## src/rtl/ex_mem_reg_if.sv

```systemverilog
// ex_mem_reg_if: EX/MEM pipeline register bus.
// Carries the execute-stage inputs, the stall/flush controls and the memory-stage outputs.
// Modports:
//   master - execute/hazard side: drives E inputs, StallM and FlushM; reads M outputs.
//   slave  - the register itself: reads E inputs and controls; drives M outputs.
interface ex_mem_reg_if #(
    parameter int AW = 32,
    parameter int RW = 5
);
    logic          StallM;
    logic          FlushM;
    logic          RegWriteE;
    logic          MemtoRegE;
    logic          MemWriteE;
    logic          ZeroE;
    logic [AW-1:0] ALUOutE;
    logic [AW-1:0] WriteDataE;
    logic [RW-1:0] WriteRegE;
    logic          RegWriteM;
    logic          MemtoRegM;
    logic          MemWriteM;
    logic          ZeroM;
    logic [AW-1:0] ALUOutM;
    logic [AW-1:0] WriteDataM;
    logic [RW-1:0] WriteRegM;
    logic          ValidM;
    logic          MisalignM;
    logic [15:0]   BubbleCnt;

    modport master (
        output StallM, FlushM, RegWriteE, MemtoRegE, MemWriteE, ZeroE,
               ALUOutE, WriteDataE, WriteRegE,
        input  RegWriteM, MemtoRegM, MemWriteM, ZeroM, ALUOutM, WriteDataM,
               WriteRegM, ValidM, MisalignM, BubbleCnt
    );

    modport slave (
        input  StallM, FlushM, RegWriteE, MemtoRegE, MemWriteE, ZeroE,
               ALUOutE, WriteDataE, WriteRegE,
        output RegWriteM, MemtoRegM, MemWriteM, ZeroM, ALUOutM, WriteDataM,
               WriteRegM, ValidM, MisalignM, BubbleCnt
    );
endinterface

```

## src/rtl/ex_mem_reg.sv

```systemverilog
// ex_mem_reg: EX/MEM pipeline register with stall, flush, slot validity and bubble counting.
// Ports:
//   clk - pipeline clock, rising edge
//   rst - asynchronous active-high reset
//   bus - ex_mem_reg_if.slave: E-stage inputs, StallM/FlushM, M-stage outputs
// Priority per edge: flush (load bubble) > stall (hold) > capture.
// Side-effecting controls (RegWriteM, MemtoRegM, MemWriteM) are gated by ValidM; ZeroM is not.
// Optional feature macro EXMEM_MISALIGN_EN: flags misaligned loads/stores and suppresses
// misaligned stores. When undefined MisalignM is tied 0.
module ex_mem_reg #(
    parameter int AW = 32,
    parameter int RW = 5
) (
    input logic          clk,
    input logic          rst,
    ex_mem_reg_if.slave  bus
);
    logic          valid_q, valid_d;
    logic          reg_write_q, reg_write_d;
    logic          memto_reg_q, memto_reg_d;
    logic          mem_write_q, mem_write_d;
    logic          zero_q, zero_d;
    logic [AW-1:0] alu_out_q, alu_out_d;
    logic [AW-1:0] write_data_q, write_data_d;
    logic [RW-1:0] write_reg_q, write_reg_d;
    logic [15:0]   bubble_cnt_q, bubble_cnt_d;
    logic          misalign;

    always_comb begin
        valid_d      = bus.FlushM ? 1'b0 : bus.StallM ? valid_q : 1'b1;
        reg_write_d  = bus.FlushM ? 1'b0 : bus.StallM ? reg_write_q : bus.RegWriteE;
        memto_reg_d  = bus.FlushM ? 1'b0 : bus.StallM ? memto_reg_q : bus.MemtoRegE;
        mem_write_d  = bus.FlushM ? 1'b0 : bus.StallM ? mem_write_q : bus.MemWriteE;
        zero_d       = bus.FlushM ? 1'b0 : bus.StallM ? zero_q : bus.ZeroE;
        alu_out_d    = bus.FlushM ? '0 : bus.StallM ? alu_out_q : bus.ALUOutE;
        write_data_d = bus.FlushM ? '0 : bus.StallM ? write_data_q : bus.WriteDataE;
        write_reg_d  = bus.FlushM ? '0 : bus.StallM ? write_reg_q : bus.WriteRegE;
        // Counts slots that are empty after this edge, saturating rather than wrapping.
        bubble_cnt_d = (!valid_d && bubble_cnt_q != 16'hFFFF) ? bubble_cnt_q + 16'd1 : bubble_cnt_q;
    end

    always_ff @(posedge clk or posedge rst) begin
        if (rst) begin
            valid_q      <= 1'b0;
            reg_write_q  <= 1'b0;
            memto_reg_q  <= 1'b0;
            mem_write_q  <= 1'b0;
            zero_q       <= 1'b0;
            alu_out_q    <= '0;
            write_data_q <= '0;
            write_reg_q  <= '0;
            bubble_cnt_q <= '0;
        end else begin
            valid_q      <= valid_d;
            reg_write_q  <= reg_write_d;
            memto_reg_q  <= memto_reg_d;
            mem_write_q  <= mem_write_d;
            zero_q       <= zero_d;
            alu_out_q    <= alu_out_d;
            write_data_q <= write_data_d;
            write_reg_q  <= write_reg_d;
            bubble_cnt_q <= bubble_cnt_d;
        end
    end

`ifdef EXMEM_MISALIGN_EN
    // Uses the ungated enables so the flag reflects the access the slot encodes.
    assign misalign = valid_q && (alu_out_q[1:0] != 2'b00) && (mem_write_q || memto_reg_q);
`else
    assign misalign = 1'b0;
`endif

    assign bus.RegWriteM  = reg_write_q & valid_q;
    assign bus.MemtoRegM  = memto_reg_q & valid_q;
    assign bus.MemWriteM  = mem_write_q & valid_q & ~misalign;
    assign bus.ZeroM      = zero_q;
    assign bus.ALUOutM    = alu_out_q;
    assign bus.WriteDataM = write_data_q;
    assign bus.WriteRegM  = write_reg_q;
    assign bus.ValidM     = valid_q;
    assign bus.MisalignM  = misalign;
    assign bus.BubbleCnt  = bubble_cnt_q;
endmodule
```

## src/flat_wrapper.sv

```systemverilog
// flat-port wrapper written by rule: the top's interface ports become plain ports
module ex_mem_reg_flat 
#(
    parameter int AW = 32,
    parameter int RW = 5
)
  (clk, rst, bus_StallM, bus_FlushM, bus_RegWriteE, bus_MemtoRegE, bus_MemWriteE, bus_ZeroE, bus_ALUOutE, bus_WriteDataE, bus_WriteRegE, bus_RegWriteM, bus_MemtoRegM, bus_MemWriteM, bus_ZeroM, bus_ALUOutM, bus_WriteDataM, bus_WriteRegM, bus_ValidM, bus_MisalignM, bus_BubbleCnt);
  ex_mem_reg_if #(.AW(AW), .RW(RW)) bus_i ();
  input logic clk;
  input logic rst;
  input wire logic [$bits(bus_i.StallM)-1:0] bus_StallM;
  input wire logic [$bits(bus_i.FlushM)-1:0] bus_FlushM;
  input wire logic [$bits(bus_i.RegWriteE)-1:0] bus_RegWriteE;
  input wire logic [$bits(bus_i.MemtoRegE)-1:0] bus_MemtoRegE;
  input wire logic [$bits(bus_i.MemWriteE)-1:0] bus_MemWriteE;
  input wire logic [$bits(bus_i.ZeroE)-1:0] bus_ZeroE;
  input wire logic [$bits(bus_i.ALUOutE)-1:0] bus_ALUOutE;
  input wire logic [$bits(bus_i.WriteDataE)-1:0] bus_WriteDataE;
  input wire logic [$bits(bus_i.WriteRegE)-1:0] bus_WriteRegE;
  output wire logic [$bits(bus_i.RegWriteM)-1:0] bus_RegWriteM;
  output wire logic [$bits(bus_i.MemtoRegM)-1:0] bus_MemtoRegM;
  output wire logic [$bits(bus_i.MemWriteM)-1:0] bus_MemWriteM;
  output wire logic [$bits(bus_i.ZeroM)-1:0] bus_ZeroM;
  output wire logic [$bits(bus_i.ALUOutM)-1:0] bus_ALUOutM;
  output wire logic [$bits(bus_i.WriteDataM)-1:0] bus_WriteDataM;
  output wire logic [$bits(bus_i.WriteRegM)-1:0] bus_WriteRegM;
  output wire logic [$bits(bus_i.ValidM)-1:0] bus_ValidM;
  output wire logic [$bits(bus_i.MisalignM)-1:0] bus_MisalignM;
  output wire logic [$bits(bus_i.BubbleCnt)-1:0] bus_BubbleCnt;
  assign bus_i.StallM = bus_StallM;
  assign bus_i.FlushM = bus_FlushM;
  assign bus_i.RegWriteE = bus_RegWriteE;
  assign bus_i.MemtoRegE = bus_MemtoRegE;
  assign bus_i.MemWriteE = bus_MemWriteE;
  assign bus_i.ZeroE = bus_ZeroE;
  assign bus_i.ALUOutE = bus_ALUOutE;
  assign bus_i.WriteDataE = bus_WriteDataE;
  assign bus_i.WriteRegE = bus_WriteRegE;
  assign bus_RegWriteM = bus_i.RegWriteM;
  assign bus_MemtoRegM = bus_i.MemtoRegM;
  assign bus_MemWriteM = bus_i.MemWriteM;
  assign bus_ZeroM = bus_i.ZeroM;
  assign bus_ALUOutM = bus_i.ALUOutM;
  assign bus_WriteDataM = bus_i.WriteDataM;
  assign bus_WriteRegM = bus_i.WriteRegM;
  assign bus_ValidM = bus_i.ValidM;
  assign bus_MisalignM = bus_i.MisalignM;
  assign bus_BubbleCnt = bus_i.BubbleCnt;
  ex_mem_reg #(.AW(AW), .RW(RW)) u_core (.clk(clk), .rst(rst), .bus(bus_i));
endmodule
```

## config.mk

```make
export PLATFORM = ihp-sg13g2
export DESIGN_NAME = ex_mem_reg_flat
export DESIGN_NICKNAME = d
export VERILOG_FILES = /design/src/rtl/ex_mem_reg_if.sv /design/src/rtl/ex_mem_reg.sv /design/src/flat_wrapper.sv
export SDC_FILE = /design/constraint.sdc
export NUM_CORES = 1
export LEC_CHECK = 0
export ABC_CLOCK_PERIOD_IN_PS = 2800
export BUFFER_PORTS_ARGS = -buffer_cell sg13g2_buf_2
export CORE_UTILIZATION = 50
export CTS_CLUSTER_SIZE = 5
export DETAILED_ROUTE_END_ITERATION = 10
export GPL_ROUTABILITY_DRIVEN = 0
export PLACE_DENSITY = 0.85
export SLEW_MARGIN = 20
export SYNTH_ARGS = -nofsm -noshare
export SYNTH_HDL_FRONTEND = slang
export SYNTH_SLANG_ARGS = --single-unit
```

## constraint.sdc

```tcl
create_clock -name clk -period 2.8 [get_ports clk]
set_input_delay 0.42 -clock clk [delete_from_list [all_inputs] [get_ports clk]]
set_output_delay 0.42 -clock clk [all_outputs]
set_load 0.1 [all_outputs]
```

# Word level (Yosys, flattened, before mapping)
# Cells that the tools add are included.
# Widths: inputs -> output; s select.
totals:
  latch_bits: 0
  n_memories: 0
  ram_bits: 0
  mem_bits_ro: 0
  inputBits: 77
  out_inout_bits: 91
  reg_bits: 90
  word_cells: 33
classes:
  n_div: 0
  n_eq_ne: 2
  n_mux: 16
  n_addsub: 1
  n_mul: 0
  n_lt_le_gt_ge: 0
  shifts: 0
  reduce_logical: 2
  bitwise: 3
op_table:
  columns: ["operator", "n"]
  rows:
  - ["$mux 32", 4]
  - ["$add 16x1->16 const B", 1]
  - ["$ne 16x16->1 const B", 1]
  - ["$mux 1", 10]
  - ["$mux 5", 2]
  - ["$and 1x1->1", 3]
  - ["$ne 2x1->1 const B", 1]
  - ["$logic_and 1x1->1", 1]
  - ["$logic_not 1->1", 1]

# Depth between registers and ports, before layout
# Gate-level depths: netlist of run 1.
depth:
  ltp_word: 4
  depth_mapped: 5
  depth_no_buf: 4

# Worst setup path after synthesis of run 1
# OpenSTA, ideal clock, no wires.
synth_timing:
  kind: "register to register"
  startpoint: "register u_core.bubble_cnt_q[5] (netlist: u_core.bus.BubbleCnt[5])"
  endpoint: "register u_core.bubble_cnt_q[14] (netlist: u_core.bus.BubbleCnt[14])"
  synth_period_minus_slack_ns: 1.469
  setup_slack_ns: 1.331
  setup_time_ns: 0.126
  n_path_buf: 1
  arrival_time_ns: 1.342
  path_stages_with_launch: 6
  required_ns: 2.674
  cell_sequence: "dfrbpq_1 nand4_1 or2_2 buf_2 nor4_2 mux2_1"
synth_via:
  elab_chain_cells: 2
  elab_cells_between_ends: 3
  classes_between: "add/sub: 1; eq/ne: 1; reduce/logical: 1"
synth_lines:
  columns: ["element", "line", "rtl"]
  rows:
  - ["from (decl)", "ex_mem_reg.sv:26", "logic [15:0] bubble_cnt_q, bubble_cnt_d;"]
  - ["from (signal assigned)", "ex_mem_reg.sv:62", "bubble_cnt_q <= bubble_cnt_d;"]
  - ["branches (longest 2 deep; another with $add 16x1->16)", null, null]
# Several ways; the timed one is not identified.
# A chain may end at the register's enable or synchronous reset.

# Worst setup path after layout of run 1
layout_timing:
  startpoint: "input port bus_StallM"
  endpoint: "register u_core.write_data_q[3] (netlist: u_core.bus.WriteDataM[3])"
layout_via:
  elab_chain_cells: 1
layout_lines:
  columns: ["element", "line", "rtl"]
  rows:
  - ["from (decl)", "flat_wrapper.sv:11", "input wire logic [$bits(bus_i.StallM)-1:0] bus_StallM;"]
  - ["$ne 2x1->1 (no source line)", null, null]
  - ["to (signal assigned)", "ex_mem_reg.sv:60", "write_data_q <= write_data_d;"]
  - ["to (decl)", "ex_mem_reg.sv:24", "logic [AW-1:0] write_data_q, write_data_d;"]
# No other way between the ends.

==> results of run 1 <==
[through the flow]
step / instances / setup slack, ns
after floorplan: 400 / 0.6173
after global placement: 593 / 1.194
after detailed placement: 593 / 1.110
after CTS: 616 / 1.452
after global routing: 616 / 1.322
final: 616 / 1.418
[synth_stat cells, drive strengths merged]
master / n
nor3: 4
o21ai: 2
nand2: 79
and3: 1
buf: 27
xnor2: 2
and2: 3
nor2b: 1
a221oi: 1
tielo: 1
mux2: 2
nand2b: 76
nor2: 2
nor4: 6
dfrbpq: 90
and4: 1
nand3: 3
inv: 8
or2: 3
or3: 1
a21oi: 81
xor2: 5
nand4: 1
[cell type report]
class	count	share of cell area [%]
inverters	8	0.4711
repair buffers	220	20.53
flip-flops and latches	90	47.70
multi-input cells	274	26.62
tie cells	1	0.07852
clock buffers	17	4.240
clock inverters	6	0.3534
[path summary, 6_finish.rpt]
kind,to,cells after the start,startpoint
setup / recovery,u_core.bus.WriteDataM[3],9,bus_StallM
hold / removal,u_core.bus.WriteDataM[29],2,bus_FlushM
setup reg to reg,u_core.bus.BubbleCnt[1],4,u_core.bus.BubbleCnt[11]
hold reg to reg,u_core.bus.BubbleCnt[8],1,u_core.bus.BubbleCnt[8]
max in group asynchronous,u_core.bus.WriteDataM[22],5,rst
min in group asynchronous,u_core.bus.WriteDataM[31],2,rst
[sequential cells by signal (all words and copies together), names as in the netlist]
name,cells
u_core.bus.BubbleCnt,16
u_core.mem_write_q,1
u_core.bus.ALUOutM,32
u_core.memto_reg_q,1
u_core.bus.ZeroM,1
u_core.reg_write_q,1
u_core.bus.ValidM,1
u_core.bus.WriteDataM,32
u_core.bus.WriteRegM,5
[kinds of logic after synthesis]
group / share of synthesized area (%)
multiplexers: 0.5097
other: 0.1019
flip-flops: 61.93
AND/OR/NAND/NOR: 21.84
XOR/XNOR: 1.427
AO/OA/AOI/OAI: 10.78
buffers and inverters: 3.415
[layer usage]
metal / vias to the layer above / routed length (µm)
Metal5: - / 0
Metal4: 0 / 222
Metal2: 1521 / 9099
Metal1: 1806 / -
Metal3: 43 / 6322
[report_power, final]
| part | total, µW | internal [µW] | switching [µW] |
|---|---|---|---|
| Combinational | 685 | 160 | 526 |
| Sequential | 1930 | 1870 | 60.2 |
| Clock | 755 | 436 | 319 |
==> impl_metrics.env, run 1 <==
export IMPL_crit_arrival_ns=1.59
export IMPL_die_x_um=154.3
export IMPL_cts_tree="done"
export IMPL_vias=3370
export IMPL_initial_core_util_pct=51.04
export IMPL_grt_start_max_net_pins=17
export IMPL_final_core_util_pct=66.26
export IMPL_yosysWarnings=1
export IMPL_cts_clk_slew_worst_paths_ns=0.03
export IMPL_ant_nets=0
export IMPL_maxCapViolCount=0
export IMPL_dp_hpwl_um=12800
export IMPL_clkLatencyLatePin_ns=0.33
export IMPL_power_density_nw_per_um2=365.1
export IMPL_p_leak_uw=0.3508
export IMPL_hold_class="in -> reg"
export IMPL_diodes=0
export IMPL_path_cells="buf_2 > buf_1 > buf_1 > buf_1 > buf_1 > buf_1 > buf_1 > nand2b_1 > a21oi_1"
export IMPL_max_freq_mhz=723.4
export IMPL_cts_setup_buffers=0
export IMPL_timing_critical_path_mode_cell="buf_1"
export IMPL_layout_commonest_cell="buf_2"
export IMPL_cts_buffers_inserted=17
export IMPL_critPathMaxStageDelay_ns=0.17
export IMPL_routed_wl_um=15640
export IMPL_relSlewSlack_pct=85.13
export IMPL_tns_ns=0
export IMPL_grt_pass1_vias=3482
export IMPL_cpMaxStageDelayCell="buf_1"
export IMPL_clock_sinks=90
export IMPL_ys_ff_latch=90
export IMPL_grt_pass1_wl_um=24140
export IMPL_overflow=0
export IMPL_grt_use_metal4_pct=0
export IMPL_antenna_found_initial=0
export IMPL_criticalPathCategory="in -> reg"
export IMPL_htree_num_levels=4
export IMPL_ys_top_cells_by_area="dfrbpq_1 (62%), a21oi_1 (10%), nand2b_1 (9.7%)"
export IMPL_die_h_um=154.3
export IMPL_cts_root_buf="buf_4"
export IMPL_cp_start_kind="input pin"
export IMPL_fillers=702
export IMPL_use_metal3_pct=12.70
export IMPL_netlist_area_leader_share_pct=61.93
export IMPL_die_area_um2=23820
export IMPL_crit_family="buffers and inverters"
export IMPL_rows=31
export IMPL_drv_slew=0
export IMPL_syn_inst=400
export IMPL_post_cts_resize_count=0
export IMPL_dpl_cell_area_um2=8818
export IMPL_syn_area_um2=7120
export IMPL_drv_fanout=1
export IMPL_hold_violations=0
export IMPL_seq_area_frac_synth_pct=61.93
export IMPL_seq_area_um2=4409
export IMPL_final_cell_mix="buf_2 (166), dfrbpq_1 (90), a21oi_1 (81), nand2_1 (79), nand2b_1 (76)"
export IMPL_syn_avg_cell_area_um2=17.80
export IMPL_grtUsagemetal2_pct=24.44
export IMPL_ir_drop_v=0.003814
export IMPL_ctsHoldBuffers=0
export IMPL_fin_nets=689
export IMPL_viasPerCell=5.471
export IMPL_period_needed_ns=1.382
export IMPL_io_pin_count=168
export IMPL_rrSetupSlack_ns=1.55
export IMPL_rsz0062_at_grt="false"
export IMPL_drt_initial_drc_count=156
export IMPL_setup_violations=0
export IMPL_top_usage_layer="Metal2"
export IMPL_worstMarginPinSlew_ns=0.3728
export IMPL_required_ns=3.00
export IMPL_yosysUniqueCellTypes=26
export IMPL_period_share_pct=49.37
export IMPL_drt_pass1_iterations=4
export IMPL_power_uw=3374
export IMPL_multi_input_area_um2=2460
export IMPL_area_delta_synth_final_pct=29.82
export IMPL_cp_end_kind="flop"
export IMPL_port_buffers=166
export IMPL_remaining_drc_errors=0
export IMPL_drt_wirelength_per_cell_um=25.39
export IMPL_core_area_um2=13950
export IMPL_gr_usage_all_layers_pct=8.933
export IMPL_holdWs_ns=0.2569
export IMPL_status="finished, violations left"
export IMPL_clk_path_buf_depth=2
export IMPL_postLayoutCellArea_um2=9243
export IMPL_skew_ns=0.002093
export IMPL_timing_critical_path_buf_inv=7
export IMPL_drive_gt1_share_pct=30.36
export IMPL_synth_largest_area_cell="dfrbpq_1"
export IMPL_critical_path_max_fanout=8
export IMPL_violations="max-fanout violations"
export IMPL_tap_cells=0
export IMPL_syn_num_nets=477
No activity file was read; power rests on OpenSTA's default activity.
==> run 2, diff against run 1 <==
--- a/config.mk
+++ b/config.mk
@@ -5,7 +5,7 @@
 export SDC_FILE = /design/constraint.sdc
 export NUM_CORES = 1
 export LEC_CHECK = 0
-export ABC_CLOCK_PERIOD_IN_PS = 2800
+export ABC_CLOCK_PERIOD_IN_PS = 1300
 export BUFFER_PORTS_ARGS = -buffer_cell sg13g2_buf_2
 export CORE_UTILIZATION = 50
 export CTS_CLUSTER_SIZE = 5
==> constraint.sdc (replaced) <==
create_clock -name clk -period 1.3 [get_ports clk]
set_input_delay 0.195 -clock clk [delete_from_list [all_inputs] [get_ports clk]]
set_output_delay 0.195 -clock clk [all_outputs]
set_load 0.1 [all_outputs]
==> run 2 against run 1 <==
Flip-flop and latch count unchanged. Largest cell class unchanged. Sequential power up 120%. Wire length increased by 2.1%. Total power is 120% higher. Clock skew rose by 0.0013 ns. Die area unchanged. Register-to-register slack worse by 1.4 ns. Setup slack worse by 1.3 ns. First-iteration DRC count down 33%. Utilization rose by 0.87 points. Critical path depth fell by 5. The run still ends with max-fanout violations unresolved. Sequential share of layout area fell by 0.37 points.
==> impl_metrics.env, run 2 (synthesis gave the netlist of run 1 again) <==
export IMPL_violations="max-fanout violations"
export IMPL_cts_clk_slew_worst_paths_ns=0.04
export IMPL_worstHoldStart="bus_WriteDataE[14]"
export IMPL_cp_end_kind="flop"
export IMPL_viasPerCell=5.489
export IMPL_maxCapViolCount=0
export IMPL_vias=3447
export IMPL_drive_gt1_share_pct=32.80
export IMPL_p_int_uw=5427
export IMPL_p_sw_uw=1986
export IMPL_layout_commonest_cell="buf_2"
export IMPL_drt_initial_drc_count=105
export IMPL_skew_ns=0.003397
export IMPL_hold_class="in -> reg"
export IMPL_cts_buffers_inserted=17
export IMPL_cts_tree="done"
export IMPL_tns_ns=0
export IMPL_final_cell_mix="buf_2 (171), a21oi_1 (81), nand2_1 (79), dfrbpq_1 (77), nand2b_1 (76)"
export IMPL_grt_pass1_wl_um=24450
export IMPL_fillers=682
export IMPL_rows=31
export IMPL_criticalPathCategory="reg -> reg"
export IMPL_fin_nets=692
export IMPL_timing_critical_path_buf_inv=0
export IMPL_period_needed_ns=1.195
export IMPL_required_ns=1.49
export IMPL_seq_area_um2=4433
export IMPL_reg2reg_depth=4
export IMPL_dpl_cell_area_um2=8874
export IMPL_io_pin_count=168
export IMPL_cp_start_kind="flop"
export IMPL_drv_slew=0
export IMPL_power_switching_share_pct=26.79
export IMPL_clkLatencyLatePin_ns=0.33
export IMPL_worstMarginPinSlew_ns=0.3564
export IMPL_critPathMaxStageDelay_ns=0.36
export IMPL_period_share_pct=91.89
export IMPL_post_cts_resize_count=0
export IMPL_htree_num_levels=4
export IMPL_drt_pass1_iterations=4
export IMPL_seqPwrFrac_pct=56.6
export IMPL_area_delta_synth_final_pct=31.52
export IMPL_antenna_found_initial=0
export IMPL_relSlewSlack_pct=85.78
export IMPL_cts_root_buf="buf_4"
export IMPL_setup_violations=0
export IMPL_clock_sinks=90
export IMPL_overflow=0
export IMPL_power_frac_comb_pct=20.1
export IMPL_die_h_um=154.3
export IMPL_clk_path_buf_depth=2
export IMPL_drt_metal2_wl_um=9289
export IMPL_power_density_nw_per_um2=791.7
export IMPL_p_clk_share_pct=23.3
export IMPL_diodes=0
export IMPL_multi_input_area_um2=2460
export IMPL_route_metal4_wl_um=248
export IMPL_remaining_drc_errors=0
export IMPL_core_area_um2=13950
export IMPL_ant_nets=0
export IMPL_ctsHoldBuffers=0
export IMPL_gr_usage_all_layers_pct=9.046
export IMPL_critical_path_max_fanout=8
export IMPL_port_buffers=166
export IMPL_metal3_length_um=6437
export IMPL_postLayoutCellArea_um2=9364
export IMPL_timing_rr_start="u_core.bus.BubbleCnt[11]"
export IMPL_max_freq_mhz=837.1
export IMPL_path_cells="nand3_1 > nor4_2 > nor4_1 > xor2_1"
export IMPL_rsz0062_at_grt="false"
export IMPL_crit_family="simple AND/OR/NAND/NOR gates"
export IMPL_cts_setup_buffers=0
export IMPL_p_leak_uw=0.3466
export IMPL_crit_arrival_ns=1.39
export IMPL_cpMaxStageDelayCell="nor4_2"
export IMPL_routed_wl_um=15980
export IMPL_grt_start_max_net_pins=17
export IMPL_die_area_um2=23820
export IMPL_initial_core_util_pct=51.04
export IMPL_status="finished, violations left"
export IMPL_startpoint="u_core.bus.BubbleCnt[11]"
export IMPL_min_path_cells=3
export IMPL_tap_cells=0
export IMPL_drt_wirelength_per_cell_um=25.44
export IMPL_cp_depth=4
export IMPL_drv_fanout=1
export IMPL_grt_pass1_vias=3573
export IMPL_ir_drop_v=0.02106
export IMPL_dp_hpwl_um=13120
export IMPL_hold_violations=0
export IMPL_die_x_um=154.3
-- run 2: power groups by stage --
stage / logic (µW) / registers [µW] / clock network (µW)
3_3_place_gp: 1470 / 4220 / 0
3_5_place_dp: 1490 / 4230 / 0
6_report: 1490 / 4200 / 1730
2_1_floorplan: 303 / 5020 / 0
5_1_grt: 1560 / 4220 / 1880
4_1_cts: 1490 / 4200 / 1760
-- run 2: final timing paths --
| check | to | slack [ns] |
|---|---|---|
| max | u_core.bus.BubbleCnt[8] | 0.11 |
| max in group asynchronous | u_core.bus.ALUOutM[21] | 0.72 |
| min in group asynchronous | u_core.bus.WriteDataM[31] | 0.12 |
| max reg2reg | u_core.bus.BubbleCnt[8] | 0.11 |
| min | u_core.bus.WriteDataM[14] | 0.04 |
| min reg2reg | u_core.bus.BubbleCnt[9] | 0.29 |
-- run 2: area by class of cell --
type                            instances  area share, %
Clock buffer                           26          4.883
Clock inverter                          6         0.3488
Inverter                                8         0.4844
Multi-Input combinational cell        274          26.27
Sequential cell                        90          47.34
Tie cell                                1        0.07750
Timing Repair Buffer                  223          20.60
-- run 2: per-layer routing --
metal,part of all wire [%],GRT usage (%)
Metal5,0,0
Metal4,1.6,0
Metal3,40,12.93
Metal2,58,24.65
-- run 2: through the flow --
step                      util, %  total power [µW]  hold slack (ns)  setup slack (ns)  cells
after floorplan                 -              5325           0.2599          0.005113    400
after global placement      63.62              5696           0.2717            0.1951    596
after detailed placement    63.62              5728           0.2777            0.1323    596
after CTS                   67.13              7456          0.03125            0.1233    628
after global routing        67.13              7655          0.01788           0.01907    628
final                       67.13              7413          0.04420            0.1055    628
-- run 2: worst register-to-register path: cells and delay by family (launching register included) --
| kind | cells | stage delay (ns) |
|---|---|---|
| and+or+nand+nor | 3 | 0.73 |
| DFF | 1 | 0.20 |
| xor gates and xnor gates | 1 | 0.12 |
==> run 3, diff against run 2 <==
--- a/config.mk
+++ b/config.mk
@@ -5,14 +5,16 @@
 export SDC_FILE = /design/constraint.sdc
 export NUM_CORES = 1
 export LEC_CHECK = 0
+export ABC_AREA = 1
 export ABC_CLOCK_PERIOD_IN_PS = 1300
 export BUFFER_PORTS_ARGS = -buffer_cell sg13g2_buf_2
-export CORE_UTILIZATION = 50
+export CORE_UTILIZATION = 49
 export CTS_CLUSTER_SIZE = 5
 export DETAILED_ROUTE_END_ITERATION = 10
 export GPL_ROUTABILITY_DRIVEN = 0
-export PLACE_DENSITY = 0.85
+export PLACE_DENSITY = 0.84
 export SLEW_MARGIN = 20
 export SYNTH_ARGS = -nofsm -noshare
 export SYNTH_HDL_FRONTEND = slang
 export SYNTH_SLANG_ARGS = --single-unit
+export TNS_END_PERCENT = 100
==> run 3 against run 2 <==
The run ends with max-fanout violations, negative setup slack unresolved. Count of clock-buffer cells in the layout unchanged. Clock skew grew 0.00059 ns. Sequential power is 3% lower. Clock power is essentially flat. Total power down 2.7%. Via count increased by 1.4%. Worst hold slack got worse by 0.023 ns. Non-clock buffer count up 18. Fmax is 16% lower. Wire length grew 1.9%. Critical path type unchanged.
==> impl_metrics.env, run 3 <==
export IMPL_status="finished, violations left"
export IMPL_violations="max-fanout violations, negative setup slack"
export IMPL_vias=3494
export IMPL_cp_start_kind="flop"
export IMPL_final_cell_mix="buf_2 (174), nand2_1 (96), inv_1 (92), dfrbpq_1 (86), o21ai_1 (76)"
export IMPL_required_ns=1.52
export IMPL_cts_root_buf="buf_4"
export IMPL_tap_cells=0
export IMPL_max_freq_mhz=703.7
export IMPL_yosysWarnings=1
export IMPL_io_pin_count=168
export IMPL_clkLatencyLatePin_ns=0.33
export IMPL_ys_flop_type="dfrbpq_1"
export IMPL_syn_inst=433
export IMPL_clock_sinks=90
export IMPL_drive_gt1_share_pct=32.99
export IMPL_fillers=672
export IMPL_period_share_pct=109.3
export IMPL_initial_core_util_pct=50.34
export IMPL_drt_wirelength_per_cell_um=23.77
export IMPL_synth_most_common_cell="nand2_1"
export IMPL_overflow=0
export IMPL_drv_fanout=1
export IMPL_yosysUniqueCellTypes=20
export IMPL_rrSetupSlack_ns=-0.12
export IMPL_worstMarginPinSlew_ns=0.2750
export IMPL_tns_ns=-1.437
export IMPL_drt_pass1_iterations=4
export IMPL_grt_pass1_vias=3574
export IMPL_reg2reg_depth=11
export IMPL_ys_top_cells_by_area="dfrbpq_1 (63%), nand2_1 (11%), o21ai_1 (9.8%)"
export IMPL_fin_nets=749
export IMPL_relSlewSlack_pct=89.03
export IMPL_seq_area_frac_synth_pct=62.53
export IMPL_ys_ff_latch=90
export IMPL_synth_largest_area_cell="dfrbpq_1"
export IMPL_die_area_um2=24010
export IMPL_grt_start_max_net_pins=17
export IMPL_crit_arrival_ns=1.64
export IMPL_final_core_util_pct=68.74
export IMPL_stdcell_count=685
export IMPL_skew_ns=0.003991
export IMPL_critical_path_max_fanout=7
export IMPL_maxCapViolCount=0
export IMPL_fin_ws_ns=-0.1212
export IMPL_ir_drop_v=0.01445
export IMPL_period_needed_ns=1.421
export IMPL_rsz0062_at_grt="true"
export IMPL_hold_class="in -> reg"
export IMPL_syn_num_nets=510
export IMPL_power_uw=7214
export IMPL_netlist_area_leader_share_pct=62.53
export IMPL_rows=31
export IMPL_clk_path_buf_depth=2
export IMPL_syn_area_um2=7051
export IMPL_htree_num_levels=4
export IMPL_dp_cells=645
export IMPL_layout_commonest_cell="buf_2"
export IMPL_grt_pass1_wl_um=24050
export IMPL_p_leak_uw=0.3397
export IMPL_drt_initial_drc_count=186
export IMPL_synth_common_cells="nand2_1 (108), dfrbpq_1 (90), inv_1 (88)"
export IMPL_gr_usage_all_layers_pct=8.954
export IMPL_port_buffers=166
export IMPL_diodes=0
export IMPL_remaining_drc_errors=0
export IMPL_routed_wl_um=16280
export IMPL_antenna_found_initial=0
export IMPL_syn_avg_cell_area_um2=16.28
export IMPL_cts_clk_slew_worst_paths_ns=0.04
export IMPL_power_density_nw_per_um2=749.3
export IMPL_cts_tree="done"
export IMPL_ant_nets=0
export IMPL_criticalPathCategory="reg -> reg"
export IMPL_die_x_um=155.0
export IMPL_area_delta_synth_final_pct=36.54
export IMPL_dp_hpwl_um=12960
export IMPL_cp_end_kind="flop"
export IMPL_cts_buffers_inserted=17
export IMPL_core_area_um2=14010
export IMPL_setup_violations=16
export IMPL_drv_slew=0
export IMPL_viasPerCell=5.101
export IMPL_hold_violations=0
export IMPL_min_path_cells=3
export IMPL_pre_cts_ws_ns=-0.1184
export IMPL_die_h_um=155.0
[run 3: path summary, 6_finish.rpt]
kind / from / end
max in group asynchronous: rst / u_core.bus.ALUOutM[31]
setup reg to reg: u_core.bus.BubbleCnt[3] / u_core.bus.BubbleCnt[3]
min in group asynchronous: rst / u_core.bus.ALUOutM[15]
hold reg to reg: u_core.bus.ALUOutM[12] / u_core.bus.ALUOutM[12]
hold / removal: bus_ALUOutE[6] / u_core.bus.ALUOutM[6]
setup / recovery: u_core.bus.BubbleCnt[3] / u_core.bus.BubbleCnt[3]
[run 3: layout make-up]
class	instances	area, µm²	area share, %
sequential	90	4416	45.87
clock buffer	26	457.2	4.749
clock inverter	6	32.66	0.3392
multi-input combinational	232	2027	21.05
tie	1	7.258	0.07539
timing repair buffer	241	2197	22.82
inverter	89	489.9	5.089
[run 3: through the flow]
stage	cell area, µm²	hold slack [ns]
after global routing	9627	0.0006243
after detailed placement	8938	0.2885
after global placement	8938	0.2864
final	9627	0.02101
after CTS	9478	0.007466
after floorplan	7060	0.2765
[run 3: layer usage]
metal   wire [µm]  global-route usage [%]  vias to the layer above
Metal1          -                       -                     1888
Metal2       9158                   23.19                     1552
Metal3       6924                   13.72                       54
Metal4        200                       0                        0
Metal5          0                       0                        -
[run 3: power breakdown]
group / switching, µW / total (µW) / internal, µW
sequential: 69.2 / 4070 / 4000
clock: 715 / 1730 / 1020
combinational: 1060 / 1410 / 351
total: 1840 / 7210 / 5370
[run 3: cell families after synthesis]
family | Yosys count | share of synthesized area, %
AOI/OAI and AO/OA | 79 | 10.16
xor gates and xnor gates | 7 | 1.441
buffers and inverters | 110 | 9.496
DFF | 90 | 62.53
other | 1 | 0.1029
and+or+nand+nor | 146 | 16.26
[run 3: critical path, cell delays in order, from the launching register on]
cell and delay [ns]:
dfrbpq_2 0.19, inv_1 0.05, nor3_2 0.10, nand4_1 0.15
nor3_2 0.12, nand3_1 0.13, nor3_2 0.11, nand3_1 0.15
buf_2 0.13, buf_8 0.08, nand3_1 0.05, nand2_1 0.06
[run 3: timing repair]
item                                    4_1_cts  5_1_grt
resized for setup                             7       16
gates cloned                                  0        0
pin swaps                                     6        1
hold buffers                                  0        5
setup buffers                                 3        1
endpoints found under the hold margin         0        5
endpoints found under the setup margin       15       16
